--- src/rtl/cpu_types_pkg.sv ---
// Shared CPU types used by the memory arbiter.
//   ramstate_t : RAM status reported back to the arbiter
//   owner_t    : which requester currently holds the RAM port
//   word_t     : native CPU data word
package cpu_types_pkg;

  typedef enum logic [1:0] {
    FREE   = 2'd0,
    BUSY   = 2'd1,
    ACCESS = 2'd2,
    ERROR  = 2'd3
  } ramstate_t;

  typedef enum logic [1:0] {
    NONE = 2'd0,
    INST = 2'd1,
    DATA = 2'd2
  } owner_t;

  localparam int WORD_W   = 32;
  localparam int STARVE_W = 4;

  typedef logic [WORD_W-1:0] word_t;

endpackage

--- src/rtl/mem_arbiter_if.sv ---
// Bus bundle between the pipeline requesters, the arbiter and the RAM.
//   requester side : iREN/iaddr/iwait/iload, dREN/dWEN/daddr/dstore/dwait/dload
//   RAM side       : ramREN/ramWEN/ramaddr/ramstore/ramload/ramstate
//   debug          : owner
// slave  = arbiter view, master = environment (pipeline + RAM) view.
interface mem_arbiter_if
  import cpu_types_pkg::*;
#(
  parameter int ADDR_W = 32,
  parameter int DATA_W = 32
);
  logic              iREN;
  logic [ADDR_W-1:0] iaddr;
  logic              iwait;
  logic [DATA_W-1:0] iload;

  logic              dREN;
  logic              dWEN;
  logic [ADDR_W-1:0] daddr;
  logic [DATA_W-1:0] dstore;
  logic              dwait;
  logic [DATA_W-1:0] dload;

  logic              ramREN;
  logic              ramWEN;
  logic [ADDR_W-1:0] ramaddr;
  logic [DATA_W-1:0] ramstore;
  logic [DATA_W-1:0] ramload;
  ramstate_t         ramstate;

  owner_t            owner;

  modport slave (
    input  iREN, iaddr, dREN, dWEN, daddr, dstore, ramload, ramstate,
    output iwait, iload, dwait, dload, ramREN, ramWEN, ramaddr, ramstore, owner
  );

  modport master (
    output iREN, iaddr, dREN, dWEN, daddr, dstore, ramload, ramstate,
    input  iwait, iload, dwait, dload, ramREN, ramWEN, ramaddr, ramstore, owner
  );

endinterface

--- src/rtl/starve_counter.sv ---
// Saturating count of consecutive data completions seen while a fetch waits.
//   CLK, nRST : clock, async active-low reset
//   inc       : count one data completion (ignored once saturated)
//   clr       : clear; wins over inc
//   full      : count has reached STARVE_MAX
module starve_counter
  import cpu_types_pkg::*;
#(
  parameter int STARVE_MAX = 4
) (
  input  logic CLK,
  input  logic nRST,
  input  logic inc,
  input  logic clr,
  output logic full
);

  logic [STARVE_W-1:0] cnt;

  assign full = (cnt == STARVE_W'(STARVE_MAX));

  always_ff @(posedge CLK or negedge nRST) begin
    if (!nRST) begin
      cnt <= '0;
    end else if (clr) begin
      cnt <= '0;
    end else if (inc && !full) begin
      cnt <= cnt + 1'b1;
    end
  end

endmodule

--- src/rtl/mem_arbiter.sv ---
// Single-port RAM arbiter between instruction fetch and data memory.
// Data wins by default; after STARVE_MAX data completions with a fetch
// pending, the next grant is forced to the fetch. A granted transaction
// is latched and replayed to the RAM until it reports ACCESS.
//   CLK, nRST : clock, async active-low reset
//   bus       : requester, RAM and debug signals (slave modport)
//
// state | meaning
// NONE  | port free; live winner drives the RAM this cycle
// INST  | fetch in flight, RAM driven from txn_* latches
// DATA  | data access in flight, RAM driven from txn_* latches
module mem_arbiter
  import cpu_types_pkg::*;
#(
  parameter int ADDR_W     = 32,
  parameter int DATA_W     = 32,
  parameter int STARVE_MAX = 4
) (
  input  logic          CLK,
  input  logic          nRST,
  mem_arbiter_if.slave  bus
);

  owner_t            owner_q, owner_n, cur_owner;
  logic [ADDR_W-1:0] txn_addr;
  logic [DATA_W-1:0] txn_store;
  logic              txn_wen;

  logic              d_req, grant_inst, grant_data, grant;
  logic              ram_ren, ram_wen, done, i_done, d_done;
  logic [ADDR_W-1:0] ram_addr;
  logic [DATA_W-1:0] ram_store;
  logic              starve_full;

  // Arbitration only happens while the port is free. Gating with nRST keeps
  // the RAM quiet during reset even though requests may still be present.
  always_comb begin
    d_req      = bus.dREN | bus.dWEN;
    grant_inst = 1'b0;
    grant_data = 1'b0;
    if (nRST && (owner_q == NONE)) begin
      grant_inst = bus.iREN && (!d_req || starve_full);
      grant_data = d_req && !grant_inst;
    end
    grant = grant_inst | grant_data;
  end

  // State register
  always_ff @(posedge CLK or negedge nRST) begin
    if (!nRST) begin
      owner_q <= NONE;
    end else begin
      owner_q <= owner_n;
    end
  end

  // Next-state logic; a grant that completes in its own cycle never leaves NONE
  always_comb begin
    owner_n = owner_q;
    unique case (owner_q)
      NONE: begin
        if (grant && !done) begin
          owner_n = cur_owner;
        end
      end
      INST, DATA: begin
        if (done) begin
          owner_n = NONE;
        end
      end
      default: owner_n = NONE;
    endcase
  end

  // Output logic: RAM mux and requester handshakes
  always_comb begin
    ram_ren   = 1'b0;
    ram_wen   = 1'b0;
    ram_addr  = '0;
    ram_store = '0;
    cur_owner = owner_q;
    if (owner_q == INST || owner_q == DATA) begin
      ram_ren   = !txn_wen;
      ram_wen   = txn_wen;
      ram_addr  = txn_addr;
      ram_store = txn_store;
    end else if (grant_data) begin
      cur_owner = DATA;
      ram_ren   = !bus.dWEN;
      ram_wen   = bus.dWEN;
      ram_addr  = bus.daddr;
      ram_store = bus.dWEN ? bus.dstore : '0;
    end else if (grant_inst) begin
      cur_owner = INST;
      ram_ren   = 1'b1;
      ram_addr  = bus.iaddr;
    end

    done   = (ram_ren | ram_wen) && (bus.ramstate == ACCESS);
    i_done = done && (cur_owner == INST);
    d_done = done && (cur_owner == DATA);
  end

  // A dropped request still completes, but its result is not handed back
  assign bus.ramREN   = ram_ren;
  assign bus.ramWEN   = ram_wen;
  assign bus.ramaddr  = ram_addr;
  assign bus.ramstore = ram_store;
  assign bus.iwait    = bus.iREN && !i_done;
  assign bus.dwait    = d_req && !d_done;
  assign bus.iload    = (i_done && bus.iREN) ? bus.ramload : '0;
  assign bus.dload    = (d_done && bus.dREN) ? bus.ramload : '0;
  assign bus.owner    = owner_q;

  // Capture the winning request so later cycles ignore live input changes
  always_ff @(posedge CLK or negedge nRST) begin
    if (!nRST) begin
      txn_addr  <= '0;
      txn_store <= '0;
      txn_wen   <= 1'b0;
    end else if (grant) begin
      txn_addr  <= ram_addr;
      txn_store <= ram_store;
      txn_wen   <= ram_wen;
    end
  end

  starve_counter #(
    .STARVE_MAX (STARVE_MAX)
  ) u_starve (
    .CLK  (CLK),
    .nRST (nRST),
    .inc  (d_done && bus.iREN),
    .clr  (grant_inst || (d_done && !bus.iREN)),
    .full (starve_full)
  );

endmodule

--- src/flat_wrapper.sv ---
// flat-port wrapper written by rule: the top's interface ports become plain ports
module mem_arbiter_flat import cpu_types_pkg::*;
#(
  parameter int ADDR_W     = 32,
  parameter int DATA_W     = 32,
  parameter int STARVE_MAX = 4
)
  (CLK, nRST, bus_iREN, bus_iaddr, bus_dREN, bus_dWEN, bus_daddr, bus_dstore, bus_ramload, bus_ramstate, bus_iwait, bus_iload, bus_dwait, bus_dload, bus_ramREN, bus_ramWEN, bus_ramaddr, bus_ramstore, bus_owner);
  mem_arbiter_if #(.ADDR_W(ADDR_W), .DATA_W(DATA_W)) bus_i ();
  input  logic CLK;
  input  logic nRST;
  input wire logic [$bits(bus_i.iREN)-1:0] bus_iREN;
  input wire logic [$bits(bus_i.iaddr)-1:0] bus_iaddr;
  input wire logic [$bits(bus_i.dREN)-1:0] bus_dREN;
  input wire logic [$bits(bus_i.dWEN)-1:0] bus_dWEN;
  input wire logic [$bits(bus_i.daddr)-1:0] bus_daddr;
  input wire logic [$bits(bus_i.dstore)-1:0] bus_dstore;
  input wire logic [$bits(bus_i.ramload)-1:0] bus_ramload;
  input wire logic [$bits(bus_i.ramstate)-1:0] bus_ramstate;
  output wire logic [$bits(bus_i.iwait)-1:0] bus_iwait;
  output wire logic [$bits(bus_i.iload)-1:0] bus_iload;
  output wire logic [$bits(bus_i.dwait)-1:0] bus_dwait;
  output wire logic [$bits(bus_i.dload)-1:0] bus_dload;
  output wire logic [$bits(bus_i.ramREN)-1:0] bus_ramREN;
  output wire logic [$bits(bus_i.ramWEN)-1:0] bus_ramWEN;
  output wire logic [$bits(bus_i.ramaddr)-1:0] bus_ramaddr;
  output wire logic [$bits(bus_i.ramstore)-1:0] bus_ramstore;
  output wire logic [$bits(bus_i.owner)-1:0] bus_owner;
  assign bus_i.iREN = bus_iREN;
  assign bus_i.iaddr = bus_iaddr;
  assign bus_i.dREN = bus_dREN;
  assign bus_i.dWEN = bus_dWEN;
  assign bus_i.daddr = bus_daddr;
  assign bus_i.dstore = bus_dstore;
  assign bus_i.ramload = bus_ramload;
  assign bus_i.ramstate = bus_ramstate;
  assign bus_iwait = bus_i.iwait;
  assign bus_iload = bus_i.iload;
  assign bus_dwait = bus_i.dwait;
  assign bus_dload = bus_i.dload;
  assign bus_ramREN = bus_i.ramREN;
  assign bus_ramWEN = bus_i.ramWEN;
  assign bus_ramaddr = bus_i.ramaddr;
  assign bus_ramstore = bus_i.ramstore;
  assign bus_owner = bus_i.owner;
  mem_arbiter #(.ADDR_W(ADDR_W), .DATA_W(DATA_W), .STARVE_MAX(STARVE_MAX)) u_core (.CLK(CLK), .nRST(nRST), .bus(bus_i));
endmodule
--- config.mk ---
export PLATFORM = ihp-sg13g2
export DESIGN_NAME = mem_arbiter_flat
export DESIGN_NICKNAME = d
export VERILOG_FILES = /design/src/rtl/cpu_types_pkg.sv /design/src/rtl/mem_arbiter_if.sv /design/src/rtl/starve_counter.sv /design/src/rtl/mem_arbiter.sv /design/src/flat_wrapper.sv
export SDC_FILE = /design/constraint.sdc
export NUM_CORES = 1
export LEC_CHECK = 0
export BUFFER_PORTS_ARGS = -buffer_cell sg13g2_buf_4
export CAP_MARGIN = 25
export CORE_MARGIN = 22
export CORE_UTILIZATION = 42
export CTS_CLUSTER_DIAMETER = 80
export DETAILED_ROUTE_END_ITERATION = 10
export GPL_TIMING_DRIVEN = 0
export PLACE_DENSITY = 0.79
export SKIP_CTS_REPAIR_TIMING = 1
export SLEW_MARGIN = 20
export SYNTH_ARGS = -nofsm -noshare
export SYNTH_HDL_FRONTEND = slang
export SYNTH_SLANG_ARGS = --single-unit
--- constraint.sdc ---
create_clock -name CLK -period 1.1 [get_ports CLK]
set_input_delay 0.11 -clock CLK [delete_from_list [all_inputs] [get_ports CLK]]
set_output_delay 0.11 -clock CLK [all_outputs]
set_load 0.05 [all_outputs]
# --- After elaboration in Yosys (flattened, before gate mapping) ---
# Cells that the tools add are included.
totals:
  reg_bits: 71
  in_bits: 135
  output_inout_bits: 134
  wordCells: 70
classes:
  add_sub_neg: 1
  n_eq_ne: 8
  mux: 23
  bitwise_logic: 3
  reduce_logical: 30
ops:
  columns: ["cell", "count"]
  rows:
  - ["$mux 32", 8]
  - ["$logic_and 1x1->1", 14]
  - ["$mux 2", 5]
  - ["$logic_not 1->1", 9]
  - ["$mux 4", 2]
  - ["$mux 1", 7]
  - ["$eq 2x2->1 const B", 3]
  - ["$add 4x1->4 const B", 1]
  - ["$eq 2x1->1 const B", 2]
  - ["$eq 4x3->1 const B", 1]
  - ["$pmux 2 s2", 1]
  - ["$logic_or 1x1->1", 3]
  - ["$or 1x1->1", 3]
  - ["$logic_not 2->1", 1]
  - ["$ne 2x1->1 const B", 1]
  - ["$ne 2x2->1 const B", 1]
  - ["$reduce_and 2->1", 1]
  - ["$reduce_bool 2->1", 1]
  - ["$reduce_or 2->1", 1]

# --- Logic depth before layout (Yosys ltp) ---
# Gate-level depths: netlist (run 1).
logic_depth:
  ltp_word: 16
  ltp_mapped: 10
  mapped_depth_nobuf: 5

# --- By module ---
# A second synthesis (run 1) with hierarchy kept.
hier_totals:
  hier_cells: 592
  area_unflattened_um2: 7979.1
by_module_without_submodules:
  columns: ["mod", "instances", "cells_per_inst", "area_per_inst_um2", "seq_area_each_um2"]
  rows:
  - ["mem_arbiter", 1, 573, 7634.4, 3282.2]
  - ["starve_counter", 1, 19, 344.7, 196.0]

# --- Least setup slack after synthesis (run 1) ---
# OpenSTA, ideal clock, no wires.
synth_timing:
  path_type: "register to output"
  from: "register u_core.owner_q[1] (netlist: u_core.bus.owner[1])"
  to: "output port bus_dload[10]"
  arrival_time_ps: 1486
  t_required_ps: 990
  setup_slack_ps: -496
  stages_incl_launch_ff: 10
  path_buffers: 4
  cell_sequence: "dfrbpq_1 > buf_4 > nor2_2 > and2_1 > buf_2 > a21o_1 > buf_2 > nor3_2 > buf_8 > and2_1"
synth_between:
  elab_chain_cells: 11
  word_cells_on_any_way: 21
  cone_classes: "3 x eq/ne; 11 x mux; 1 x bitwise; 6 x reduce/logical"
synth_rtl:
  columns: ["element", "line", "rtl"]
  rows:
  - ["from (decl)", "mem_arbiter.sv:24", "owner_t owner_q, owner_n, cur_owner;"]
  - ["from (signal assigned)", "mem_arbiter.sv:53", "owner_q <= owner_n;"]
  - ["$logic_not 2->1", "mem_arbiter.sv:41", "if (nRST && (owner_q == NONE)) begin"]
  - ["$logic_and 1x1->1", "mem_arbiter.sv:41", null]
  - ["$mux 1", "mem_arbiter.sv:41", null]
  - ["$mux 1", "mem_arbiter.sv:93", "end else if (grant_inst) begin"]
  - ["$mux 1", "mem_arbiter.sv:87", "end else if (grant_data) begin"]
  - ["$mux 1", "mem_arbiter.sv:82", "if (owner_q == INST || owner_q == DATA) begin"]
  - ["$or 1x1->1", "mem_arbiter.sv:99", "done = (ram_ren | ram_wen) && (bus.ramstate == ACCESS);"]
  - ["$logic_and 1x1->1", "mem_arbiter.sv:99", null]
  - ["$logic_and 1x1->1 (*)", "mem_arbiter.sv:101", "d_done = done && (cur_owner == DATA);"]
  - ["$logic_and 1x1->1 (*)", "mem_arbiter.sv:112", "assign bus.dload = (d_done && bus.dREN) ? bus.ramload : '0;"]
  - ["$mux 32 (*)", "mem_arbiter.sv:112", null]
  - ["to (decl)", "flat_wrapper.sv:23", "output wire logic [$bits(bus_i.dload)-1:0] bus_dload;"]
# Mark *: on every way between the ends. The rest lies on a longest branch, timed or not.

# --- Worst setup path in the final report (run 1) ---
layout_timing:
  from: "register u_core.u_starve.cnt[0]"
  to: "register u_core.u_starve.cnt[0]"
layout_between:
  elab_chain_cells: 14
  word_cells_on_any_way: 28
  cone_classes: "1 x add/sub; 2 x eq/ne; 12 x mux; 1 x bitwise; 12 x reduce/logical"
layout_rtl:
  columns: ["element", "line", "rtl"]
  rows:
  - ["from (decl)", "starve_counter.sv:18", "logic [STARVE_W-1:0] cnt;"]
  - ["from (signal assigned)", "starve_counter.sv:28", "cnt <= cnt + 1'b1;"]
  - ["$eq 4x3->1", "starve_counter.sv:20", "assign full = (cnt == STARVE_W'(STARVE_MAX));"]
  - ["$logic_or 1x1->1", "mem_arbiter.sv:42", "grant_inst = bus.iREN && (!d_req || starve_full);"]
  - ["$logic_and 1x1->1", "mem_arbiter.sv:42", null]
  - ["$logic_not 1->1", "mem_arbiter.sv:43", "grant_data = d_req && !grant_inst;"]
  - ["$logic_and 1x1->1", "mem_arbiter.sv:43", null]
  - ["$mux 1", "mem_arbiter.sv:41", null]
  - ["$mux 1", "mem_arbiter.sv:87", null]
  - ["$mux 1", "mem_arbiter.sv:82", null]
  - ["$or 1x1->1", "mem_arbiter.sv:99", null]
  - ["$logic_and 1x1->1", "mem_arbiter.sv:99", null]
  - ["$logic_and 1x1->1", "mem_arbiter.sv:101", null]
  - ["$logic_and 1x1->1 (on tied branches)", "mem_arbiter.sv:134, mem_arbiter.sv:133", null]
  - ["$logic_or 1x1->1 or $logic_and 1x1->1 (tied branches)", "mem_arbiter.sv:134, starve_counter.sv:27", null]
  - ["$mux 4 or $reduce_bool 2->1 (tied branches)", null, null]
# Several ways; a longest one is shown, not always the timed one. The select of a mux whose other input is x is not followed.
# A chain may end at the register's enable or synchronous reset.

==> impl_metrics.ini, run 1 <==
[status]
status = finished with violations
violations = fanout limit, setup timing

[drt]
firstDrtPassIters = 5
drc = 0
drtAntennaViolNets = 0
wl_um = 35200
drtIter0Drc = 554
vias_per_cell = 6.202
wl_per_cell_um = 35.67
vias = 6121

[global_route]
grt_pass1_vias = 4952
grt_pass1_wl_um = 36640
grt_util_metal4_pct = 0
grt-ovfl-total = 0
antenna_found_initial = 0
groute.usage.overall_pct = 10.61
grtUsagemetal2_pct = 25.38
busiest_layer = Metal2
grtUsagemetal3_pct = 17.88
grt_max_degree = 17

[critical_path]
crit_path_end_kind = flop
critPathRequiredTime_ps = 1310
cp_max_fo = 3
rr_worst_depth = 20
start_kind = flop
path_class = reg2reg
rrSetupSlack_ps = -800
arrival_ps = 2120

[yosys]
yosysSeqAreaShare_pct = 46.68
synth_area_leaders = dfrbpq_1 47%, a22oi_1 14%, and2_1 7.9%
synth_top_cell_by_area = dfrbpq_1
ys.warnings.count = 1
syn_area_sq_um = 7455
synth_commonest_cells = 101 x inv_1, 96 x a22oi_1, 71 x dfrbpq_1
yosysTopAreaCellShare_pct = 46.68
synth_ff_type = dfrbpq_1
synth_area_per_cell_sq_um = 14.20
ys_ff_latch = 71
synth_fp_nets = 660
synth_most_common_cell = inv_1
syn_inst = 525
ys_types = 27

[power_and_ir_drop]
p_per_area_nw_per_um2 = 981.4
leakage_nw = 378.3
ir_worst_vdd_uv = 42070

[sta]
tightestPinTransition_ps = 282.0
tns_ps = -108890
skew_ps = 5.654
period_minus_slack_ps = 1904
relSlewSlack_pct = 88.75
final.setup.worst_slack_ps = -804.1
rsz0062_at_grt = true
hold_viol = 0
maxSlewViolCount = 0
setup_viol = 201
drv_fanout = 1
fmax_mhz = 525.2
period_share_pct = 173.1

[cells_and_area]
area_delta_synth_final_pct = 114.6
drive_gt1_share_pct = 49.44
design_area_sq_um = 16000
fin_nets = 1109
finalNonFillerCells = 987
num_antenna_cells = 0

[floorplanning]
dieArea_sq_um = 31410
io_pins = 269
taps = 0
die_w_um = 177.2
fp.dieH_um = 177.2
row_count = 35
start_util_pct = 42.38
core_sq_um = 17590

[placement]
numPortBuffers = 267
dp.cells = 839
place_ws_ps = -992.1
placed_area_sq_um = 12170
place_hpwl_um = 21740
routabilityCongestion = 0.6377

[clock_tree]
clk_latency_ps = 340
cts_buffers = 17
cts_buffer_depth = 2
cts_tree = built
htree_levels = 4
cts.sinks = 71
cts_root_buffer = buf_4
path_clk_slew_ps = 40

[min_path]
whs_path_depth = 3
hp-class = in2reg

[flow_run]
cap_viol_max_count = 0
==> sequential cells by signal (all words and copies together) (netlist names) <==
name                 flops
u_core.txn_store        32
u_core.txn_addr         32
u_core.u_starve.cnt      4
u_core.txn_wen           1
u_core.bus.owner         2
==> placed cells by master (no fill, tap or decap), types with 2 or more instances in the layout <==
master / n
buf_4: 179
buf_8: 138
a22oi_1: 96
buf_1: 85
inv_1: 77
dfrbpq_1: 66
and2_2: 64
nand2_1: 62
dlygate4sd3_1: 44
o21ai_1: 37
inv_2: 32
buf_16: 30
buf_2: 17
nand2_2: 7
a21oi_1: 6
nor2_2: 5
nand3_1: 5
nor3_2: 5
dfrbpq_2: 5
a21o_1: 3
nor2_1: 3
nand4_1: 3
and3_1: 2
nor3_1: 2
nand2b_1: 2
a21oi_2: 2
nor2b_1: 2
==> power by group <==
part | internal (mW) | total [mW] | switching, mW
Combinational | 3.55 | 8.08 | 4.53
Clock | 1.18 | 2.03 | 0.848
Sequential | 5.08 | 5.58 | 0.505
==> per-layer routing <==
layer | routed length, um | up-vias | part of all wire (%)
Metal1 | - | 2713 | -
Metal2 | 17680 | 3009 | 50
Metal3 | 14560 | 397 | 41
Metal4 | 2944 | 2 | 8.4
Metal5 | 19 | - | 0.054
==> worst paths after layout <==
kind                                                    start                                  to
max reg2reg                u_core.u_starve.cnt[0]$_DFFE_PN0P_  u_core.u_starve.cnt[0]$_DFFE_PN0P_
max                        u_core.u_starve.cnt[0]$_DFFE_PN0P_  u_core.u_starve.cnt[0]$_DFFE_PN0P_
min reg2reg                    u_core.txn_addr[5]$_DFFE_PN0P_      u_core.txn_addr[5]$_DFFE_PN0P_
min in group asynchronous                                nRST          u_core.txn_wen$_DFFE_PN0P_
min                                              bus_iaddr[1]      u_core.txn_addr[1]$_DFFE_PN0P_
max in group asynchronous                                nRST      u_core.txn_addr[4]$_DFFE_PN0P_
==> cells by family (layout without fill, tap and decap cells) <==
group	Yosys count	in the layout	share of synthesized area, %
flip-flops	71	71	46.68
AND/OR/NAND/NOR	166	166	19.14
buffers and inverters	141	603	13.66
AO/OA/AOI/OAI	146	146	20.33
XOR/XNOR	1	1	0.1948
==> per-stage QoR <==
step | utilization [%] | hold slack, ps | power [mW]
2_1_floorplan | - | 207.0 | 9.323
3_3_place_gp | 67.27 | 274.6 | 11.54
3_5_place_dp | 69.21 | 279.4 | 11.84
4_1_cts | 71.96 | -44.76 | 13.81
5_1_grt | 90.93 | 5.890 | 16.23
6_report | 90.93 | 17.83 | 15.70
==> layout make-up <==
type                    instances  area, sq um
multi-input cells             313         3143
inverters                     101        613.3
repair buffers                431         7321
clock inverters                 9        48.99
clock buffers                  23        435.5
fillers                       397         1595
flip-flops and latches         71         3487
plain buffers                  39        947.1
==> critical path: stages (launching register included) <==
cell and delay [ps]:
dfrbpq_2 200, nor2b_2 90, buf_2 110, nand3_1 160, buf_1 110, buf_1 70
buf_1 80, buf_1 70, buf_1 70, buf_1 80, buf_1 70, buf_1 70
buf_1 70, buf_1 80, buf_1 70, buf_1 70, buf_1 60, buf_1 60
buf_1 70, nand3_1 40, a21oi_1 70
(Power assumes the default switching activity.)
==> run 2: changes to the inputs <==
==> constraint.sdc (replaced) <==
create_clock -name CLK -period 1.1 [get_ports CLK]
set_input_delay 0.22 -clock CLK [delete_from_list [all_inputs] [get_ports CLK]]
set_output_delay 0.22 -clock CLK [all_outputs]
set_load 0.05 [all_outputs]
==> impl_metrics.ini, run 2 (synthesis results as in run 1) <==
[status]
status = finished with violations
violations = fanout limit, setup timing

[sta]
final.setup.worst_slack_ps = -778.7
period_share_pct = 170.8
fmax_mhz = 532.3
maxSlewViolCount = 0
drv_fanout = 1
tns_ps = -103520
rsz0062_at_grt = true
skew_ps = 6.512
relSlewSlack_pct = 88.02
tightestPinTransition_ps = 300.5
hold_slack_ps = 87.36
hold_viol = 0
period_minus_slack_ps = 1879
setup_viol = 201

[global_route]
grt_pass1_vias = 4927
grtUsagemetal3_pct = 17.57
grt_max_degree = 17
grtUsagemetal2_pct = 26.15
busiest_layer = Metal2
grt_pass1_wl_um = 37140
grt-ovfl-total = 0
grt_util_metal4_pct = 0.2621
antenna_found_initial = 0
groute.usage.overall_pct = 10.74

[floorplanning]
core_sq_um = 17590
io_pins = 269
taps = 0
die_w_um = 177.2
fp.dieH_um = 177.2
dieArea_sq_um = 31410
row_count = 35
start_util_pct = 42.38

[power_and_ir_drop]
p_per_area_nw_per_um2 = 1015
leakage_nw = 388.0
total_power_mw = 16.01
ir_worst_vdd_uv = 19280

[placement]
routabilityCongestion = 0.6346
numPortBuffers = 267
place_ws_ps = -1432
placed_area_sq_um = 12180
place_hpwl_um = 21790

[cells_and_area]
final_cell_mix = 175 x buf_4, 140 x buf_8, 96 x a22oi_1
final_common_cell = buf_4
area_delta_synth_final_pct = 111.7
fin_nets = 1052
seqCellArea_sq_um = 3487
multi_input_area_sq_um = 3208
drive_gt1_share_pct = 55.38
fillers = 433
design_area_sq_um = 15780
num_antenna_cells = 0
reg.largest.list = u_core.txn_addr: 32 flops, u_core.txn_store: 32 flops, u_core.u_starve.cnt: 4 flops

[critical_path]
critPathRequiredTime_ps = 880
path_class = reg2out
crit_path_end_kind = output port
cp_max_fo = 8
arrival_ps = 1660
rr_worst_depth = 12
start_kind = flop
timing.rr.start = u_core.bus.owner[1]$_DFFE_PN0P_
rrSetupSlack_ps = -250
startpoint = u_core.bus.owner[1]$_DFFE_PN0P_
timing.rr.end = u_core.txn_store[30]$_DFFE_PN0P_

[drt]
wl_per_cell_um = 34.50
wl_um = 32090
wl_metal2_um = 16670
wl_metal4_um = 1815
firstDrtPassIters = 5
drtIter0Drc = 417
wl_metal3_um = 13590
drc = 0
vias_per_cell = 6.008
drtAntennaViolNets = 0
vias = 5587

[clock_tree]
clk_latency_ps = 340
cts.sinks = 71
htree_levels = 4
cts_tree = built
path_clk_slew_ps = 30
cts_root_buffer = buf_4
cts_buffer_depth = 2
cts_buffers = 17

[min_path]
whs_path_depth = 3
hp-class = in2reg
worstHoldStart = bus_dstore[23]
whs_endpoint = u_core.txn_store[23]$_DFFE_PN0P_

[flow_run]
cap_viol_max_count = 0
-- run 2: stage by stage --
stage	instances	utilization (%)
finish	930	89.71
global route	930	89.71
CTS	870	71.98
detailed placement	838	69.22
global placement	792	67.32
floorplan	525	-
-- run 2: metal layers --
layer	up-vias	part of all wire [%]
Metal1	2608	-
Metal2	2686	52
Metal3	289	42
Metal4	4	5.7
Metal5	-	0.028
-- run 2: area by class of cell --
type	count	share of cell area, %
Clock inverter	9	0.3105
Buffer	37	7.301
Sequential cell	71	22.10
Clock buffer	23	2.760
Inverter	101	3.886
Timing Repair Buffer	376	43.31
Multi-Input combinational cell	313	20.33
-- run 2: report_power, final --
| part | internal, mW | total, mW | switching [mW] |
|---|---|---|---|
| Clock | 1.18 | 1.96 | 0.784 |
| Combinational | 3.94 | 8.47 | 4.52 |
| Sequential | 5.08 | 5.58 | 0.499 |
-- run 2: worst max-delay path, stage by stage (launching register included) --
cell and delay [ps]:
dfrbpq_2 210, nor2_2 70, and2_1 110, buf_8 90, a221oi_1 280, nor3_2 110, buf_8 110, buf_16 80
buf_16 70, and2_2 100, buf_8 100
-- run 2: worst max path at each step --
| stage | end | slack (ps) | depth (start not counted) |
|---|---|---|---|
| global placement | bus_dload[10] | -970 | 9 |
| floorplan | bus_dload[10] | -420 | 9 |
| finish | bus_iload[1] | -780 | 10 |
| global route | bus_ramaddr[18] | -870 | 10 |
| detailed placement | bus_ramstore[0] | -1430 | 15 |
| CTS | bus_ramstore[2] | -1430 | 15 |
==> run 3: changes to the inputs <==
REMOVE_ABC_BUFFERS = 1   (was unset)
==> impl_metrics.ini, run 3 (synthesis results as in run 1) <==
[status]
status = finished with violations
violations = fanout limit, setup timing

[clock_tree]
cts_buffers = 17
htree_levels = 4
clk_latency_ps = 330
cts_tree = built
cts_buffer_depth = 2
cts.sinks = 71
path_clk_slew_ps = 40
cts_root_buffer = buf_4

[power_and_ir_drop]
clockPowerShare_pct = 12.1
leakage_nw = 394.7
ir_worst_vdd_uv = 15140
pwr-share-comb_pct = 52.4
power.share.switching_pct = 35.96
power_switching_mw = 5.586
p_per_area_nw_per_um2 = 1029
intPower_mw = 9.949
total_power_mw = 15.54
seqPwrFrac_pct = 35.4

[drt]
drtAntennaViolNets = 0
drc = 0
wl_per_cell_um = 32.50
wl_um = 30590
firstDrtPassIters = 4
drtIter0Drc = 440
vias_per_cell = 5.968
vias = 5616

[sta]
rsz0062_at_grt = true
period_share_pct = 167.6
setup_viol = 198
tns_ps = -92410
fmax_mhz = 542.5
relSlewSlack_pct = 89.75
period_minus_slack_ps = 1843
final.setup.worst_slack_ps = -743.3
skew_ps = 5.037
maxSlewViolCount = 0
hold_viol = 0
drv_fanout = 1
tightestPinTransition_ps = 256.9

[critical_path]
crit_path_top_delay_cell = dfrbpq_2
slowest_delay_ps = 200
cp_max_fo = 7
cp_common_cell = buf_8
critPathRequiredTime_ps = 880
crit_path_end_kind = output port
start_kind = flop
crit_path_cell_trace = nor2_2 > and2_2 > a21o_2 > buf_8 > nor3_2 > buf_2 > buf_8 > buf_16 > and2_1 > buf_8
arrival_ps = 1620
path_class = reg2out

[cells_and_area]
fin_nets = 1069
final_common_cell = buf_4
drive_gt1_share_pct = 42.61
final_cell_mix = 177 x buf_4, 152 x buf_8, 109 x inv_1
num_antenna_cells = 0
reg.largest.list = u_core.txn_addr: 32 flops, u_core.txn_store: 32 flops, u_core.u_starve.cnt: 4 flops
finalNonFillerCells = 941
area_delta_synth_final_pct = 102.5
utilization_pct = 85.84

[floorplanning]
core_sq_um = 17590
start_util_pct = 42.38
taps = 0
io_pins = 269
dieArea_sq_um = 31410
row_count = 35
die_w_um = 177.2
fp.dieH_um = 177.2

[global_route]
grt-ovfl-total = 0
groute.usage.overall_pct = 10.29
grt_max_degree = 17
grt_pass1_wl_um = 35840
grt_pass1_vias = 4903
antenna_found_initial = 0

[placement]
place_hpwl_um = 20990
numPortBuffers = 268
routabilityCongestion = 0.6519
place_ws_ps = -1450
dp.cells = 820

[flow_run]
cap_viol_max_count = 0

[min_path]
hp-class = in2reg
-- run 3: changes by cell type in the layout (fill, tap and decap cells not counted), sizes merged --
cell	delta
buf	+11
-- run 3: final timing paths --
path                                                    start                          endpoint  slack, ps  depth (start not counted)
setup reg to reg           u_core.u_starve.cnt[0]$_DFFE_PN0P_   u_core.txn_addr[19]$_DFFE_PN0P_       -320                         11
hold reg to reg               u_core.txn_addr[16]$_DFFE_PN0P_   u_core.txn_addr[16]$_DFFE_PN0P_        290                          2
max in group asynchronous                                nRST   u_core.txn_store[8]$_DFFE_PN0P_        450                          3
min in group asynchronous                                nRST   u_core.txn_addr[11]$_DFFE_PN0P_        220                          2
hold / removal                                 bus_dstore[30]  u_core.txn_store[30]$_DFFE_PN0P_         90                          3
setup / recovery              u_core.bus.owner[0]$_DFFE_PN0P_                     bus_dload[12]       -740                         10
-- run 3: metrics by stage --
| stage | hold WS [ps] | cell area (sq um) |
|---|---|---|
| floorplan | 265.9 | 6987 |
| global placement | 276.0 | 10880 |
| detailed placement | 279.9 | 11360 |
| CTS | 73.22 | 11800 |
| global route | 79.15 | 15100 |
| finish | 89.52 | 15100 |
-- run 3: power by group through the flow --
stage               Combinational, mW  Clock [mW]  Sequential (mW)
global route                     8.59        2.00             5.57
finish                           8.15        1.89             5.50
global placement                 5.59           0             5.44
floorplan                        3.42           0             5.41
detailed placement               5.92           0             5.50
CTS                              5.95        1.87             5.46
-- run 3: layout make-up --
class                           instances  area (sq um)
Timing Repair Buffer                  430          7591
Sequential cell                        71          3487
Multi-Input combinational cell        313          3025
Fill cell                             550          2491
Inverter                              101         555.2
Clock buffer                           17         391.9
Clock inverter                          9         48.99
-- run 3: per-layer routing --
metal | routed length [um] | track usage [%] | vias to the layer above
Metal1 | - | - | 2625
Metal2 | 16410 | 26.14 | 2720
Metal3 | 12310 | 16.13 | 263
Metal4 | 1854 | 0.05824 | 8
Metal5 | 23 | 0 | -
-- run 3: critical path: cells and delay by family (launching register included) --
kind            cells  cell delay [ps]
compound gates      1              180
flops               1              200
buf+inv             5              500
simple gates        4              410
